File: config.mk
export PLATFORM = ihp-sg13g2
export DESIGN_NAME = asrm_bus_initiator
export DESIGN_NICKNAME = d
export VERILOG_FILES = /design/src/rtl/asrm_bus_initiator.sv
export SDC_FILE = /design/constraint.sdc
export NUM_CORES = 1
export LEC_CHECK = 0
export BUFFER_PORTS_ARGS = -buffer_cell sg13g2_buf_4
export CAP_MARGIN = 20
export CORE_AREA = 20 20 118 121
export CTS_BUF_LIST = sg13g2_buf_2 sg13g2_buf_4 sg13g2_buf_8
export DETAILED_ROUTE_END_ITERATION = 6
export DIE_AREA = 0 0 138 141
export PLACE_DENSITY = 0.75
export SLEW_MARGIN = 20
export SYNTH_ARGS = -nofsm -noshare
export SYNTH_HDL_FRONTEND = slang
export SYNTH_SLANG_ARGS = --single-unit
File: constraint.sdc
create_clock -name clk -period 1.45 [get_ports clk]
set_clock_uncertainty 0.15 [all_clocks]
set_input_delay 0 -clock clk [delete_from_list [all_inputs] [get_ports clk]]
set_output_delay 0 -clock clk [all_outputs]
set_load 0.01 [all_outputs]
File: src/rtl/asrm_bus_initiator.sv
// asrm_bus_initiator: peripheral bus master.
// It turns valid/ready commands into single or burst reads and writes on the
// enable/addr/write_en/data_in/data_out peripheral bus. Results come back on a
// valid/ready response channel.
// Optional feature macro: ASRM_INITIATOR_BURST_EN.
//   When defined, cmd_len is honoured and bursts are 1..2^len_size beats.
//   When undefined, every command is single-beat and no burst counter is built.
module asrm_bus_initiator #(
  parameter int word_size      = 16,
  parameter int base_addr_size = 16,
  parameter int read_latency   = 1,
  parameter int len_size       = 4
) (
  input  logic                      clk,
  input  logic                      reset,
  input  logic                      cmd_valid,
  output logic                      cmd_ready,
  input  logic                      cmd_write,
  input  logic [base_addr_size-1:0] cmd_addr,
  input  logic [word_size-1:0]      cmd_wdata,
  input  logic [len_size-1:0]       cmd_len,
  output logic                      rsp_valid,
  input  logic                      rsp_ready,
  output logic [word_size-1:0]      rsp_data,
  output logic                      rsp_last,
  output logic                      busy,
  output logic                      enable,
  output logic [base_addr_size-1:0] addr,
  output logic                      write_en,
  output logic [word_size-1:0]      data_in,
  input  logic [word_size-1:0]      data_out
);

  typedef enum logic [1:0] {IDLE, ACCESS, RESP} state_t;

  localparam int LAT_W = (read_latency > 1) ? $clog2(read_latency) : 1;
  localparam logic [LAT_W-1:0] LAT_LAST = LAT_W'(read_latency - 1);

  state_t                    state;
  state_t                    state_next;
  logic                      cmd_write_q;
  logic [LAT_W-1:0]          lat_cnt;
  logic [base_addr_size-1:0] cur_addr;
  logic [word_size-1:0]      wdata_q;
  logic [word_size-1:0]      rsp_data_q;
  logic                      rsp_last_q;
  logic                      last_beat;
  logic                      beat_done;
  logic                      next_read_beat;

`ifdef ASRM_INITIATOR_BURST_EN
  logic [len_size-1:0] len_q;
  logic [len_size-1:0] beat_cnt;
  assign last_beat = (beat_cnt == len_q);
`else
  logic unused_len;
  assign unused_len = ^cmd_len;
  assign last_beat  = 1'b1;
`endif

  // A write beat always lasts one cycle; a read beat ends on its final latency cycle.
  assign beat_done      = cmd_write_q || (lat_cnt == LAT_LAST);
  assign next_read_beat = !cmd_write_q && !rsp_last_q;

  // Control state: FSM register, latency counter, burst bookkeeping.
  always_ff @(posedge clk or posedge reset) begin
    if (reset) begin
      state       <= IDLE;
      cmd_write_q <= 1'b0;
      lat_cnt     <= '0;
`ifdef ASRM_INITIATOR_BURST_EN
      len_q       <= '0;
      beat_cnt    <= '0;
`endif
    end else begin
      state <= state_next;
      case (state)
        IDLE: begin
          if (cmd_valid) begin
            cmd_write_q <= cmd_write;
            lat_cnt     <= '0;
`ifdef ASRM_INITIATOR_BURST_EN
            len_q       <= cmd_len;
            beat_cnt    <= '0;
`endif
          end
        end
        ACCESS: begin
          if (beat_done) lat_cnt <= '0;
          else           lat_cnt <= lat_cnt + 1'b1;
`ifdef ASRM_INITIATOR_BURST_EN
          if (cmd_write_q && !last_beat) beat_cnt <= beat_cnt + 1'b1;
`endif
        end
        RESP: begin
`ifdef ASRM_INITIATOR_BURST_EN
          if (rsp_ready && next_read_beat) beat_cnt <= beat_cnt + 1'b1;
`endif
        end
        default: ;
      endcase
    end
  end

  // Datapath: command fields, running address, captured response word.
  always_ff @(posedge clk) begin
    case (state)
      IDLE: begin
        if (cmd_valid) begin
          cur_addr <= cmd_addr;
          wdata_q  <= cmd_wdata;
        end
      end
      ACCESS: begin
        if (cmd_write_q) begin
          if (!last_beat) begin
            cur_addr <= cur_addr + 1'b1;
          end else begin
            rsp_data_q <= '0;
            rsp_last_q <= 1'b1;
          end
        end else if (beat_done) begin
          rsp_data_q <= data_out;
          rsp_last_q <= last_beat;
        end
      end
      RESP: begin
        if (rsp_ready && next_read_beat) cur_addr <= cur_addr + 1'b1;
      end
      default: ;
    endcase
  end

  // Next state and outputs; bus and response outputs decode from state only,
  // so an asynchronous reset drops them immediately.
  always_comb begin
    state_next = state;
    cmd_ready  = 1'b0;
    busy       = 1'b1;
    enable     = 1'b0;
    write_en   = 1'b0;
    addr       = '0;
    data_in    = '0;
    rsp_valid  = 1'b0;
    rsp_data   = '0;
    rsp_last   = 1'b0;
    unique case (state)
      IDLE: begin
        cmd_ready = 1'b1;
        busy      = 1'b0;
        if (cmd_valid) state_next = ACCESS;
      end
      ACCESS: begin
        enable   = 1'b1;
        write_en = cmd_write_q;
        addr     = cur_addr;
        data_in  = cmd_write_q ? wdata_q : '0;
        if (beat_done && (last_beat || !cmd_write_q)) state_next = RESP;
      end
      RESP: begin
        rsp_valid = 1'b1;
        rsp_data  = rsp_data_q;
        rsp_last  = rsp_last_q;
        if (rsp_ready) state_next = next_read_beat ? ACCESS : IDLE;
      end
      default: state_next = IDLE;
    endcase
  end

endmodule
; ---- Word level (Yosys, flattened, before mapping)
; Index checks and enable logic that the tools add are counted.
[totals]
output_inout_bits = 54
register_bits = 52
elab_cells = 43
input_bits = 57
[classes]
reduce_logical = 10
mux = 19
n_addsub = 1
n_bitwise = 2
n_eq_ne = 5
[op_table]
columns = cell, n
row1 = $mux 16, 7
row2 = $mux 1, 7
row3 = $mux 2, 3
row4 = $ne 2x2->1 const B, 3
row5 = $pmux 2 s3, 1
row6 = $reduce_and 2->1, 3
row7 = $reduce_and 3->1, 2
row8 = $reduce_bool 2->1, 3
row9 = $eq 2x1->1 const B, 1
row10 = $eq 2x2->1 const B, 1
row11 = $logic_not 2->1, 1
row12 = $not 1->1, 2
row13 = $pmux 1 s2, 1
row14 = $add 1x1->1 const B, 1
row15 = $logic_or 1x1->1, 1

; ---- Logic depth before layout (Yosys ltp)
[logic_depth]
ltp_word = 4
mapped_depth = 7
ltp_nobuf = 4

; ---- Worst setup path after synthesis
; OpenSTA, ideal clock, no wires.
[synth_path]
path_type = flip-flop to flip-flop
start = register state[0]
end = register cur_addr[0]
path_slack_ns = 0.496
stages_incl_launch_ff = 6
arrival_ns = 0.683
required_ns = 1.178
period_less_slack_ns = 0.954
setup_time_ns = 0.122
n_path_buf = 2
path_cell_list = dfrbpq_1 > nor2_2 > nand2_1 > buf_4 > buf_4 > mux2_1
[synth_between]
elab_chain_len = 3
word_cells_on_any_way = 6
classes_between = 2 x eq/ne / 1 x bitwise / 3 x reduce/logical
[synth_lines]
columns = item, line_no
row1 = start: declaration, 39  ; state_t state;
row2 = start signal: assignment, 76  ; state <= state_next;
row3 = $eq 2x2->1 or $logic_not 2->1 (tied branches), 107  ; case (state)
row4 = "$reduce_bool 2->1 (no source line), or another cell as far along", n/a
row5 = $reduce_and 3->1 (no source line) *, n/a
row6 = end signal: assignment, 110  ; cur_addr <= cmd_addr;
row7 = end signal: assignment, 117  ; cur_addr <= cur_addr + 1'b1;
row8 = end signal: assignment, 128  ; if (rsp_ready && next_read_beat) cur_addr <= cur_addr + 1'b1;
row9 = end: declaration, 43  ; logic [base_addr_size-1:0] cur_addr;
; Mark *: on every way between the ends. The rest lies on a longest branch, timed or not.
; A chain may end at the register's enable or synchronous reset.

; ---- Worst setup path after layout
[layout_path]
start = register state[0]
end = output port data_in[0]
[layout_between]
elab_chain_len = 2
[layout_lines]
columns = item, line_no
row1 = $eq 2x1->1, 147  ; unique case (state)
row2 = $mux 16, 147
row3 = end: declaration, 30  ; output logic [word_size-1:0] data_in,
; No other way between the ends.

==> results.ini <==
[floorplanning]
core_area_mm2 = 0.00958
die_h_um = 141
initial_core_util_pct = 44.0
taps = 0
chipWidth_um = 138
num_rows = 26
die-area_mm2 = 0.0195
io_pins = 111

[logic_synthesis]
ys_seq_elements = 51
ys_types = 14
synthTopCellsByArea = dfrbpq_1, mux2_1, and2_1
yosys_warnings = 1
syn_area_per_cell_um2 = 20.5
syn-cell-area_mm2 = 0.00421
synth_top_area_cell = dfrbpq_1
synth_top_area_share_pct = 59.3
ys_seq_area_share_pct = 59.3
syn_inst = 206

[worst_setup_path]
cpMaxStageDelayCell = dfrbpq_1
max_stage_delay_ns = 0.22
endpoint_kind = output port
reg2reg_from = state[0]
rrSetupSlack_ns = 0.17
crit_fanout = 6
path_class = reg -> out
ff2ff_path_depth = 4
startpoint_type = register
reg2reg_to = cur_addr[8]
required_ns = 1.30
critPathBufInv = 3
path_common_cell = and2_1
arrival_ns = 1.19
critPathTopFamily = simple AND/OR/NAND/NOR gates
cp_cell_sequence = nand2b_1 > inv_8 > and2_1 > buf_1 > and2_1 > buf_4

[finish]
fill_cells = 408
area_delta_synth_final_pct = 68.4
nets = 486
drive_gt1_share_pct = 28.0
diodes = 0
final_cell_mix = buf_4, dlygate4sd3_1, dfrbpq_1, and2_1, tiehi
final_common_cell = buf_4

[clock_network]
cts_buffers = 9
cts-root-buf = buf_4
cts_sinks = 51
post-cts-setup-buffers = 0
clkTransAtPathRegs_ns = 0.05
clk_path_buf_depth = 2
cts-htree-levels = 3
clock_latency_ns = 0.23
cts_tree = done

[global_routing]
antenna_found_initial = 0
grt_pass1_vias = 2170
grt-ovfl-total = 0
groute.usage.overall_pct = 7.31
grt_pass1_wl_mm = 15.5
grt_start_max_net_pins = 9

[routing]
first_pass_iters = 4
wl_metal2_mm = 6.35
dr_wl_metal3_mm = 3.59
ant_nets = 0
vias = 1984
route.metal4.wl_um = 74
via_per_inst = 4.59
wl_per_cell_um = 23.2
drc = 0
dr.first_iter.drc_count = 85
finalWirelength_mm = 10.0

[sta]
maxSlewHeadroom_pct = 90.4
post-route-min-period_ns = 1.34
drv_slew = 0
setup_viol = 0
rsz0062_at_grt = no
hold_viol = 0
setup_slack_ns = 0.106
worstMarginPinSlew_ns = 0.242
final.period_utilization_pct = 92.7
drv_fanout = 0
fmax_mhz = 744
fin_tns_setup_ns = 0

[worst_hold_path]
hold_depth = 2
min_to = rsp_data_q[3]
min_path_type = reg -> reg
worstHoldStart = rsp_data_q[3]

[placed_design]
place_ws_ns = 0.204
dp_hpwl_mm = 7.43
portBuffers = 106
gp_congestion = 0.534

[outcome]
status = finished, final reports clean

[power]
power_density_mw_per_mm2 = 759
leakage_nw = 226
p_total_mw = 5.39
ir_worst_vdd_v = 0.00642

[run]
maxCapViolations = 0

final cells by class:
cell class                 count  area (um^2)  share of cell area [%]
sequential                    51         2500                    35.2
clock inverter                 5         27.2                   0.383
timing repair buffer         179         2550                    36.0
multi-input combinational    135         1500                    21.1
tie                           48          348                    4.91
clock buffer                   9          131                    1.84
inverter                       5         39.9                   0.562
worst min-delay path, cell delays in order (launching register included):
cell	delay, ns
dfrbpq_1	0.18
nand2_1	0.03
o21ai_1	0.04
power breakdown:
group / internal (mW) / switching (mW) / total, mW
sequential: 2.83 / 0.215 / 3.05
clock: 0.239 / 0.301 / 0.540
combinational: 1.09 / 0.709 / 1.80
cell usage after synthesis, drive strengths merged:
library cell / n
mux2: 33
o21ai: 17
nor2: 1
buf: 14
dfrbpq: 51
inv: 5
nand2b: 17
and2: 49
nor2b: 1
tiehi: 1
nand2: 17
metal layers:
layer   part of all wire [%]  track usage (%)  vias to the layer above
Metal1                     -                -                     1106
Metal2                    63             22.0                      868
Metal3                    36             8.99                       10
Metal4                  0.74            0.123                        0
Metal5                     0                0                        -
registers in the layout (all words and copies together), names as in the netlist:
register,flops
state,2
wdata_q,16
cmd_write_q,1
rsp_data_q,16
cur_addr,16
stage by stage:
stage	hold WS, ns	instances	cell area [um^2]	utilization [%]
after floorplan	-0.0690	253	4560	-
after global placement	0.00914	365	6070	63.4
after detailed placement	0.0121	365	6070	63.4
after CTS	0.138	432	7100	74.1
after global routing	0.150	432	7100	74.1
final	0.133	432	7100	74.1
how the worst max path moves through the flow:
stage	startpoint	endpoint	cells after the start
after floorplan	state[0]	cur_addr[0]	5
after global placement	state[1]	rsp_data_q[6]	6
after detailed placement	state[1]	rsp_data_q[1]	6
after CTS	state[0]	data_in[9]	6
after global routing	state[0]	data_in[15]	6
final	state[0]	data_in[0]	6
cells by family after synthesis:
kind of cell | synth area share (%)
flip-flops | 59.3
AND/OR/NAND/NOR | 17.7
AO/OA/AOI/OAI | 3.66
multiplexers | 14.2
other | 0.172
buffers and inverters | 4.99
repair_timing:
| item | 4_1_cts | 5_1_grt |
|---|---|---|
| resized for setup | 0 | 1 |
| endpoints found under the setup margin | 0 | 7 |
| hold buffers | 53 | 0 |
| endpoints found under the hold margin | 54 | 0 |
(Power assumes the default switching activity.)
